$ cat config.mk
export PLATFORM = asap7
export DESIGN_NAME = t05_cb_decoder
export DESIGN_NICKNAME = d
export VERILOG_FILES = /design/src/rtl/t05_cb_decoder.sv
export SDC_FILE = /design/constraint.sdc
export NUM_CORES = 1
export LEC_CHECK = 0
export BUFFER_PORTS_ARGS = -buffer_cell BUFx3_ASAP7_75t_R
export CAP_MARGIN = 0
export CORE_MARGIN = 1
export CORE_UTILIZATION = 54
export CORNER = TC
export DETAILED_ROUTE_END_ITERATION = 16
export PLACE_DENSITY = 0.9
export SYNTH_ARGS = -nofsm -noshare
export SYNTH_HDL_FRONTEND = slang
export SYNTH_SLANG_ARGS = --single-unit
$ cat constraint.sdc
# times in ps, capacitances in fF
create_clock -name clk -period 435 [get_ports clk]
set_clock_uncertainty 5 [all_clocks]
set_input_delay 0 -clock clk [delete_from_list [all_inputs] [get_ports clk]]
set_output_delay 0 -clock clk [all_outputs]
set_load 0.5 [all_outputs]
$ cat src/rtl/t05_cb_decoder.sv
`timescale 1ns/1ps
// Huffman tree-walk decoder: walks HTREE nodes from the root, one bitstream bit per step.
// Each leaf is emitted on a valid/ready port and the walk restarts at the root.
// The decoder stops after total_chars characters; an empty child or depth overflow is a sticky error.
module t05_cb_decoder #(
    parameter int CNT_W = 16
) (
    input  logic             clk,
    input  logic             nrst,
    input  logic             start,
    input  logic [6:0]       max_index,
    input  logic [CNT_W-1:0] total_chars,
    output logic             fetch_req,
    output logic [6:0]       fetch_index,
    input  logic             fetch_valid,
    input  logic [70:0]      h_element,
    input  logic             bit_valid,
    input  logic             bit_in,
    output logic             bit_ready,
    output logic             char_valid,
    output logic [7:0]       char_out,
    input  logic             char_ready,
    output logic [CNT_W-1:0] char_count,
    output logic [6:0]       depth,
    output logic [3:0]       finished,
    output logic             error
);
    localparam logic [2:0] S_IDLE     = 3'd0;
    localparam logic [2:0] S_FETCH    = 3'd1;
    localparam logic [2:0] S_WAIT_BIT = 3'd2;
    localparam logic [2:0] S_EMIT     = 3'd3;
    localparam logic [2:0] S_DONE     = 3'd4;
    localparam logic [2:0] S_ERROR    = 3'd5;

    localparam logic [8:0] CHILD_EMPTY = 9'h180;
    localparam logic [6:0] DEPTH_MAX   = 7'd127;

    logic [2:0]       state_q, state_d;
    logic [6:0]       fetch_index_q, fetch_index_d;
    logic [6:0]       root_q, root_d;
    logic [6:0]       depth_q, depth_d;
    logic [CNT_W-1:0] count_q, count_d;
    logic [CNT_W-1:0] total_q, total_d;
    logic [8:0]       least1_q, least1_d;
    logic [8:0]       least2_q, least2_d;
    logic [7:0]       char_q, char_d;

    logic [8:0]       child;
    logic [CNT_W-1:0] count_inc;
    logic             elem_unused;

    assign child       = bit_in ? least2_q : least1_q;
    assign count_inc   = count_q + CNT_W'(1);
    assign elem_unused = ^{h_element[70:64], h_element[45:0]};

    always_comb begin
        state_d       = state_q;
        fetch_index_d = fetch_index_q;
        root_d        = root_q;
        depth_d       = depth_q;
        count_d       = count_q;
        total_d       = total_q;
        least1_d      = least1_q;
        least2_d      = least2_q;
        char_d        = char_q;
        case (state_q)
            S_IDLE, S_DONE: begin
                // Root and length are captured here so later input changes cannot disturb a walk.
                if (start) begin
                    count_d       = '0;
                    depth_d       = '0;
                    fetch_index_d = max_index;
                    root_d        = max_index;
                    total_d       = total_chars;
                    state_d       = (total_chars == '0) ? S_DONE : S_FETCH;
                end
            end
            S_FETCH: begin
                if (fetch_valid) begin
                    least1_d = h_element[63:55];
                    least2_d = h_element[54:46];
                    state_d  = S_WAIT_BIT;
                end
            end
            S_WAIT_BIT: begin
                if (bit_valid) begin
                    if (child == CHILD_EMPTY) begin
                        state_d = S_ERROR;
                    end else if (child[8]) begin
                        if (depth_q == DEPTH_MAX) begin
                            state_d = S_ERROR;
                        end else begin
                            fetch_index_d = child[6:0];
                            depth_d       = depth_q + 7'd1;
                            state_d       = S_FETCH;
                        end
                    end else begin
                        char_d  = child[7:0];
                        state_d = S_EMIT;
                    end
                end
            end
            S_EMIT: begin
                if (char_ready) begin
                    count_d = count_inc;
                    depth_d = '0;
                    if (count_inc == total_q) begin
                        state_d = S_DONE;
                    end else begin
                        fetch_index_d = root_q;
                        state_d       = S_FETCH;
                    end
                end
            end
            S_ERROR: state_d = S_ERROR;
            default: state_d = S_IDLE;
        endcase
    end

    always_ff @(posedge clk or negedge nrst) begin
        if (!nrst) begin
            state_q       <= S_IDLE;
            fetch_index_q <= '0;
            root_q        <= '0;
            depth_q       <= '0;
            count_q       <= '0;
            total_q       <= '0;
            least1_q      <= '0;
            least2_q      <= '0;
            char_q        <= '0;
        end else begin
            state_q       <= state_d;
            fetch_index_q <= fetch_index_d;
            root_q        <= root_d;
            depth_q       <= depth_d;
            count_q       <= count_d;
            total_q       <= total_d;
            least1_q      <= least1_d;
            least2_q      <= least2_d;
            char_q        <= char_d;
        end
    end

    assign fetch_req   = (state_q == S_FETCH);
    assign fetch_index = fetch_index_q;
    assign bit_ready   = (state_q == S_WAIT_BIT);
    assign char_valid  = (state_q == S_EMIT);
    assign char_out    = char_q;
    assign char_count  = count_q;
    assign depth       = depth_q;
    assign finished    = (state_q == S_DONE) ? 4'b0101 : 4'b0000;
    assign error       = (state_q == S_ERROR);
endmodule

==> flow_summary.toml, run 1 <==
[hold_path]
worstHoldPathCells = 5
timing.hold.worst.class = "in2reg"

[floorplanning]
fp.dieW_um = 13.50
placement_rows = 42
die_h_um = 13.50
coreArea_um2 = 129.8
dieArea_um2 = 182.4
start_util_pct = 55.05
io-pin-count = 147

[grt]
largest_net_degree_at_the_start_of_global_routing = 47
first_pass_grt_wire_length_mm = 2.868
grt_use_total_pct = 12.36
grt_pass1_vias = 6013
grt_remaining_overflow = 0

[layout]
antenna-diode-count = 0
most_common_cell_after_layout_fill_and_taps_aside = "BUFx2"
finalCoreUtilization_pct = 76.08
stdcell_area_um2 = 98.76
final_nets = 965
layout.cells.most_common_list = "BUFx2, BUFx3, DFFASRHQNx1, TIEHIx1, AO21x1"
area_delta_synth_final_pct = 38.19
drive_gt1_share_pct = 43.43

[logic_synthesis]
synth-seq-area-share_pct = 43.49
ys.warnings.count = 1
yosys.cell_types.count = 34
postSynth.topFlopCell = "DFFASRHQNx1"
synthCells = 520
syn_area_per_cell_um2 = 0.1374
post_synth_instance_area_um2 = 71.47
synth.ff_latch_count = 82
postSynth.asyncResetShare_pct = 100.0

[sta]
setup_viol = 0
max-slew-margin-rel_pct = 34.04
setup-tns-final_ps = 0
final_hold_fails = 0
achievable-frequency_mhz = 2363
final.period_utilization_pct = 97.30
tightest_pin_transition_ps = 211.1
slew_viol_final = 0
rsz0062_at_grt = "no"
layout_min_cycle_time_ps = 423.3

[setup_path]
setup.worst_path.start_class = "flop"
worst_ep_required_time_ps = 479
timing.critical_path.to = "fetch_index[1]"
timing.setup.critical_path_class = "reg2reg"
timing.reg2reg.setup_slack_ps = 12
arrival_ps = 467
cp_max_fo = 8
crit-reg2reg-capture = "fetch_index[1]"
worstReg2RegStart = "char_count[5]"
reg2regPathDepth = 7
cp-end-kind = "flop"
crit_start = "char_count[5]"

[detailed_routing]
post_drt_via_cell_ratio = 6.818
initialDrtViolationCount = 170
route.detailed.drc = 0
route.detailed.wl_per_inst_um = 1.923
detailroute.via_count = 6491
final_antenna_net_count = 0
routed_wirelength_mm = 1.831
number_of_optimization_iterations_in_the_first_detailed_route_pass = 4

[cts]
cts-htree-levels = 3
post_cts.resized_instances = 0
clkSinkCount = 82
number_of_buffers_created_by_cts = 9
clk_pin_slew_ps = 27
clkLatencyLatePin_ps = 66
cts_tree = "built"
clockBufferDepth = 2
cts.root.buffer_cell = "BUFx4"

[pwr]
ir_worst_vdd_v = 0.003847
p_leak_nw = 73.12
powerDensity_nw_per_um2 = 13170

[placed_design]
placement.io_buffers = 91
hpwlAfterDp_mm = 1.151
gpl.final_weighted_congestion = 0.5749
post_dp_cell_area_um2 = 84.36

[flow_run]
cap_viol_max_count = 0

[run_status]
run_status = "finished, final reports clean"
-- flip-flops by register name, indices dropped and copies added (netlist names) --
| name | count |
|---|---|
| root_q | 7 |
| depth | 7 |
| least1_q | 9 |
| char_count | 16 |
| state_q | 3 |
| total_q | 16 |
| least2_q | 9 |
| char_out | 8 |
| fetch_index | 7 |
-- per-stage QoR --
step / cells / hold WS, ps / total power, W / setup slack, ps
6_report: 952 / 1.749 / 0.001301 / 11.74
3_5_place_dp: 763 / 18.50 / 0.001044 / 22.57
4_1_cts: 934 / -2.256 / 0.001275 / 19.25
3_3_place_gp: 763 / 18.10 / 0.001028 / 28.09
5_1_grt: 952 / 0.1957 / 0.001338 / 6.389
2_1_floorplan: 602 / -26.16 / 0.0009237 / 22.45
-- cell type report --
cell class,count,area (um2)
multi-input combinational,342,34.95
sequential,82,31.08
fill,523,31.06
timing repair buffer,282,22.13
tie,84,3.674
inverter,63,2.756
tap,84,2.449
clock buffer,14,1.648
clock inverter,1,0.07290
-- cell families after synthesis --
| group | after synthesis | synth area share (%) |
|---|---|---|
| DFF | 82 | 43.49 |
| other | 2 | 0.1224 |
| buffers and inverters | 94 | 7.487 |
| and+or+nand+nor | 191 | 25.05 |
| xor gates and xnor gates | 23 | 5.182 |
| AOI/OAI and AO/OA | 128 | 18.67 |
-- where the power goes --
group | internal [W] | leakage [nW] | switching, W | total (W)
Clock | 0.0000695 | 2.14 | 0.0000760 | 0.000145
Sequential | 0.000331 | 13.5 | 0.0000935 | 0.000425
Combinational | 0.000402 | 57.4 | 0.000329 | 0.000731
-- worst max-delay path, stage by stage (launching register included) --
cell	delay (ps)
DFFASRHQNx1	66
OR4x1	52
OR3x1	51
OR3x1	46
XNOR2x1	27
OR5x1	74
NOR3x1	42
OA211x2	39
-- layer usage --
| metal | up-vias | global-route usage [%] | wire length [um] |
|---|---|---|---|
| M7 | - | 0 | 0 |
| M6 | 0 | 0 | 0 |
| M5 | 0 | 3.832 | 80 |
| M4 | 97 | 3.798 | 241 |
| M3 | 605 | 27.41 | 968 |
| M2 | 3415 | 25.13 | 541 |
| M1 | 2374 | - | - |
-- synthesized netlist by cell type (5+ instances only) --
cell	count	area, um2
DFFASRHQNx1	82	31.08
AO21x1	73	6.386
INVx1	63	2.756
NOR2x1	57	4.986
BUFx2	26	1.895
OR4x1	25	2.552
NAND2x1	22	1.925
AND2x2	19	1.662
OR3x1	18	1.575
AND3x1	14	1.225
AOI21x1	13	1.516
XNOR2x2	13	2.085
OR2x2	11	0.9623
AND4x1	10	1.021
OA21x2	9	0.9185
XOR2x2	9	1.443
OA211x2	8	0.9331
OAI21x1	8	0.9331
AO222x2	7	1.225
AO32x1	5	0.5832
-- repair_timing --
| item | CTS | global route |
|---|---|---|
| endpoints found under the hold margin | 137 | 18 |
| setup buffers | 0 | 0 |
| hold buffers | 156 | 18 |
-- how the worst min path moves through the flow --
stage,start,end,slack [ps]
floorplan,nrst,char_count[0],-26
global placement,h_element[47],least2_q[1],18
detailed placement,h_element[53],least2_q[7],18
CTS,h_element[54],least2_q[8],-2
global route,max_index[2],root_q[2],0.2
finish,bit_in,char_out[1],2
Note: power is estimated with default switching activity, not from simulation.
==> run 2: changes to the inputs <==
- ABC_AREA: unset -> 1
- CORE_UTILIZATION: 54 -> 55
- MAX_ROUTING_LAYER: unset -> M5
- PLACE_DENSITY: 0.9 -> 0.91
==> flow_summary.toml, run 2 <==
[flow_run]
cap_viol_max_count = 0

[setup_path]
arrival_ps = 459
worst_ep_required_time_ps = 481
critical_path.cell_chain = "INVx1, AND3x1, NAND2x1, NAND2x1, OA21x2, BUFx2"
cp_max_fo = 27
crit_path_top_delay_cell = "NAND2x1"
timing.critical_path.max_delay_family = "simple AND/OR/NAND/NOR gates"
worstSetupPathDepth = 6
reg2regPathDepth = 6
setup.worst_path.start_class = "flop"
cp-end-kind = "flop"
timing.setup.critical_path_class = "reg2reg"
max_stage_delay_ps = 100
timing.critical_path.buf_inv = 2
crit_path_frequent_cell = "NAND2x1"

[run_status]
run_status = "finished, final reports clean"

[hold_path]
worstHoldPathCells = 6
timing.hold.worst.class = "in2reg"

[layout]
finalCoreUtilization_pct = 78.06
most_common_cell_after_layout_fill_and_taps_aside = "BUFx2"
stdcell_area_um2 = 102.8
final_nets = 1008
multi_input_comb_area_um2 = 37.88
fillers = 496
ff_latch_area_um2 = 31.08
layout.cells.most_common_list = "BUFx2, BUFx3, INVx1"
area_delta_synth_final_pct = 37.19
drive_gt1_share_pct = 40.24
antenna-diode-count = 0

[sta]
setup_viol = 0
worst_hold_slack_ps = 9.477
rsz0062_at_grt = "no"
slew_viol_final = 0
achievable-frequency_mhz = 2423
tightest_pin_transition_ps = 226.2
max-slew-margin-rel_pct = 29.31
setup-tns-final_ps = 0
layout_min_cycle_time_ps = 412.7
final.period_utilization_pct = 94.87
final_hold_fails = 0

[logic_synthesis]
synth_top_cell_by_area = "DFFASRHQNx1"
ys.warnings.count = 1
synth.ff_latch_count = 82
yosys.cell_count.top_type = "INVx1"
post_synth_instance_area_um2 = 74.91
postSynth.asyncResetShare_pct = 100.0
synthCells = 557
synth_top_area_share_pct = 41.49
syn_area_per_cell_um2 = 0.1345
synth-seq-area-share_pct = 41.49
yosys.cell_types.count = 35
synth.top_cells.by_area = "DFFASRHQNx1, NOR2x1, NAND2x1"
synth.top_cells.by_count = "INVx1, DFFASRHQNx1, NOR2x1"
postSynth.topFlopCell = "DFFASRHQNx1"

[floorplanning]
io-pin-count = 147
dieArea_um2 = 186.9
placement_rows = 42
die_h_um = 13.67
fp.dieW_um = 13.67
start_util_pct = 56.90
coreArea_um2 = 131.7

[placed_design]
placement.io_buffers = 91
post_dp_cell_area_um2 = 87.68
hpwlAfterDp_mm = 1.195
gpl.final_weighted_congestion = 0.5973

[cts]
cts_setup_buffers = 0
cts_tree = "built"
clockBufferDepth = 2
cts.root.buffer_cell = "BUFx4"
clkLatencyLatePin_ps = 67
clkSinkCount = 82
cts_hold_buf = 164
clk_pin_slew_ps = 26
number_of_buffers_created_by_cts = 9
cts-htree-levels = 3

[detailed_routing]
detailroute.via_count = 6682
final_antenna_net_count = 0
post_drt_via_cell_ratio = 6.709
initialDrtViolationCount = 200
routed_wirelength_mm = 1.997
route.detailed.wl_per_inst_um = 2.005
route.detailed.drc = 0
number_of_optimization_iterations_in_the_first_detailed_route_pass = 4

[pwr]
cellInternalPower_w = 0.0006895
powerDensity_nw_per_um2 = 11370
ir_worst_vdd_v = 0.003632
p_leak_nw = 75.00
power_switching_w = 0.0004788
share_clk_of_total_power_pct = 12.1
power_switching_share_pct = 40.98
portion_of_total_power_attributed_to_sequential_cells_pct = 32.8
comb_power_share_pct = 55.0

[grt]
largest_net_degree_at_the_start_of_global_routing = 50
first_pass_grt_wire_length_mm = 3.072
grt_use_total_pct = 17.35
grt_pass1_vias = 6347
grt_remaining_overflow = 0
[run 2: cell types whose count changed after synthesis, sizes merged, moves of 16 or more]
cell   before  now
INV        63   91
OA21        9   26
OR4        25    4
OR3        19    3
OAI21       8   25
AO21       73   53
NAND2      22   62
[run 2: routing by layer]
layer / GRT usage [%] / wire length [um] / vias up / share of wire (%)
M7: - / 0 / - / 0
M6: - / 0 / 0 / 0
M5: 5.639 / 114 / 0 / 5.7
M4: 3.308 / 252 / 122 / 13
M3: 30.27 / 1086 / 634 / 54
M2: 25.36 / 543 / 3505 / 27
M1: - / - / 2421 / -
[run 2: layout make-up]
class                           count  share of cell area, %
Multi-Input combinational cell    359                  36.86
Sequential cell                    82                  30.25
Timing Repair Buffer              280                  21.35
Inverter                           91                  3.915
Tie cell                           84                  3.575
Tap cell                           84                  2.383
Clock buffer                       11                  1.234
Clock inverter                      5                 0.4398
[run 2: power by group through the flow]
stage | Sequential, W | Combinational [W] | Clock (W)
after global placement | 0.000383 | 0.000516 | 0
after floorplan | 0.000380 | 0.000428 | 0
after global routing | 0.000388 | 0.000670 | 0.000150
after CTS | 0.000380 | 0.000621 | 0.000141
final | 0.000384 | 0.000643 | 0.000142
after detailed placement | 0.000386 | 0.000527 | 0
[run 2: final timing paths]
check	start	endpoint	slack [ps]
setup / recovery	state_q[0]	least1_q[8]	22
hold / removal	start	state_q[0]	9
setup reg to reg	state_q[0]	least1_q[8]	22
hold reg to reg	fetch_index[3]	fetch_index[3]	62
max in group asynchronous	nrst	total_q[9]	344
min in group asynchronous	nrst	fetch_index[6]	10
[run 2: cells by family (layout without fill, tap and decap cells)]
| logic type | after synthesis | after routing | share of synthesized area (%) |
|---|---|---|---|
| xor+xnor | 16 | 16 | 3.425 |
| compound gates | 144 | 144 | 20.34 |
| other cells | 2 | 84 | 0.1168 |
| simple gates | 199 | 199 | 26.80 |
| flops | 82 | 82 | 41.49 |
| buf+inv | 114 | 387 | 7.824 |
[run 2: tightest hold or removal path, cell delays in order]
cell and delay (ps):
BUFx3 15, OR3x1 30, OAI21x1 9, BUFx2 18, AOI21x1 7, BUFx2 17
[run 2: stage by stage]
step / worst slack (ps) / cells / total power, W
2_1_floorplan: 54.01 / 639 / 0.0008073
3_3_place_gp: 41.97 / 798 / 0.0008998
3_5_place_dp: 29.05 / 798 / 0.0009131
4_1_cts: 28.47 / 978 / 0.001142
5_1_grt: 10.17 / 996 / 0.001208
6_report: 22.30 / 996 / 0.001168
==> run 3: changes to the inputs <==
- CTS_BUF_LIST: unset -> BUFx16f_ASAP7_75t_R
==> flow_summary.toml, run 3 (synthesis results as in run 2) <==
[run_status]
run_status = "finished, final reports clean"

[floorplanning]
start_util_pct = 56.90
coreArea_um2 = 131.7
io-pin-count = 147
die_h_um = 13.67
fp.dieW_um = 13.67
dieArea_um2 = 186.9
placement_rows = 42

[detailed_routing]
initialDrtViolationCount = 163
routed_wirelength_mm = 1.751
final_antenna_net_count = 0
route.detailed.drc = 0
number_of_optimization_iterations_in_the_first_detailed_route_pass = 5
route.detailed.wl_per_inst_um = 1.924
m2_length_um = 537
route.m4.wl_um = 195
detailroute.via_count = 6143
post_drt_via_cell_ratio = 6.751
wl_m3_um = 924

[setup_path]
setup.worst_path.start_class = "flop"
crit_path_frequent_cell = "NAND2x1"
cp_max_fo = 8
cp-end-kind = "flop"
worst_ep_required_time_ps = 457
crit_path_top_delay_cell = "DFFASRHQNx1"
arrival_ps = 432
max_stage_delay_ps = 75
critical_path.cell_chain = "NOR2x2, NAND2x2, NOR2x2, NAND2x1, NAND2x1, AOI21x1, NOR2x1, NOR2x1, NAND3x2, NOR3x1, OAI21x1, NAND2x1"
timing.setup.critical_path_class = "reg2reg"

[placed_design]
placed_cell_count = 798
hpwlAfterDp_mm = 1.195
placement.io_buffers = 91
gpl.final_weighted_congestion = 0.5973

[sta]
final_hold_fails = 0
slew_viol_final = 0
max-slew-margin-rel_pct = 13.12
layout_min_cycle_time_ps = 409.8
final.period_utilization_pct = 94.20
setup_viol = 0
achievable-frequency_mhz = 2440
worst_hold_slack_ps = 2.618
setup-tns-final_ps = 0
tightest_pin_transition_ps = 278.0
rsz0062_at_grt = "no"

[cts]
cts.root.buffer_cell = "BUFx16f"
clkSinkCount = 82
clkLatencyLatePin_ps = 49
cts-htree-levels = 3
clockBufferDepth = 2
clk_pin_slew_ps = 12
number_of_buffers_created_by_cts = 9
cts_tree = "built"
cts_setup_buffers = 0

[layout]
most_common_cell_after_layout_fill_and_taps_aside = "BUFx3"
multi_input_comb_area_um2 = 37.88
area_delta_synth_final_pct = 31.00
layout.cells.most_common_list = "BUFx3, BUFx2, INVx1"
ff_latch_area_um2 = 31.08
final_cells = 910
finalCoreUtilization_pct = 74.54
antenna-diode-count = 0
fillers = 533
final_nets = 922
drive_gt1_share_pct = 34.02

[hold_path]
timing.hold.worst.class = "in2reg"

[grt]
grt_remaining_overflow = 0
grt_pass1_vias = 5830
grt_use_total_pct = 15.72
first_pass_grt_wire_length_mm = 2.821
largest_net_degree_at_the_start_of_global_routing = 83

[flow_run]
cap_viol_max_count = 0

[pwr]
ir_worst_vdd_v = 0.004358
powerDensity_nw_per_um2 = 12090
p_leak_nw = 71.85
[run 3: cell count changes in the layout (fill, tap and decap cells not counted), sizes merged]
cell  change
INV       +2
BUF      -88
[run 3: what timing repair did]
action	in CTS	in global routing
hold buffers	96	0
endpoints found under the hold margin	58	0
gates resized for setup	0	0
[run 3: stage by stage]
stage                     instance area [um2]  worst slack [ps]  total power (W)
after floorplan                         78.50             54.01        0.0008073
after global placement                  87.68             41.97        0.0008998
after detailed placement                87.68             29.05        0.0009131
after CTS                               98.14             27.50         0.001179
after global routing                    98.14             10.45         0.001225
final                                   98.14             25.21         0.001187
[run 3: final timing paths]
path / startpoint / to / slack (ps) / cells after the start
worst max-delay path: char_count[1] / fetch_index[0] / 25 / 12
worst max register to register: char_count[1] / fetch_index[0] / 25 / 12
worst min register to register: fetch_index[0] / fetch_index[0] / 62 / 3
max in group asynchronous: nrst / char_count[9] / 352 / 2
worst min-delay path: h_element[59] / least1_q[4] / 3 / 4
min in group asynchronous: nrst / fetch_index[5] / 4 / 2
[run 3: area by class of cell]
class                           instances  area share, %
Clock buffer                            9          2.942
Clock inverter                          7         0.5794
Inverter                               91          4.100
Multi-Input combinational cell        359          38.60
Sequential cell                        82          31.67
Tap cell                               84          2.496
Tie cell                               84          3.744
Timing Repair Buffer                  194          15.87
[run 3: power breakdown]
group,internal [W],switching (W)
Combinational,0.000257,0.000297
Sequential,0.000318,0.0000662
Clock,0.000149,0.0000994
[run 3: layer usage]
metal	global-route usage, %	part of all wire [%]	vias up
M2	24.49	31	3267
M6	-	0	0
M5	4.798	5.4	0
M7	-	0	-
M1	-	-	2249
M4	3.025	11	102
M3	26.41	53	525
[run 3: worst max-delay path, delay by kind of cell, from the launching register on]
kind	cells	cell delay, ps
compound gates	2	36
flops	1	75
simple gates	10	266
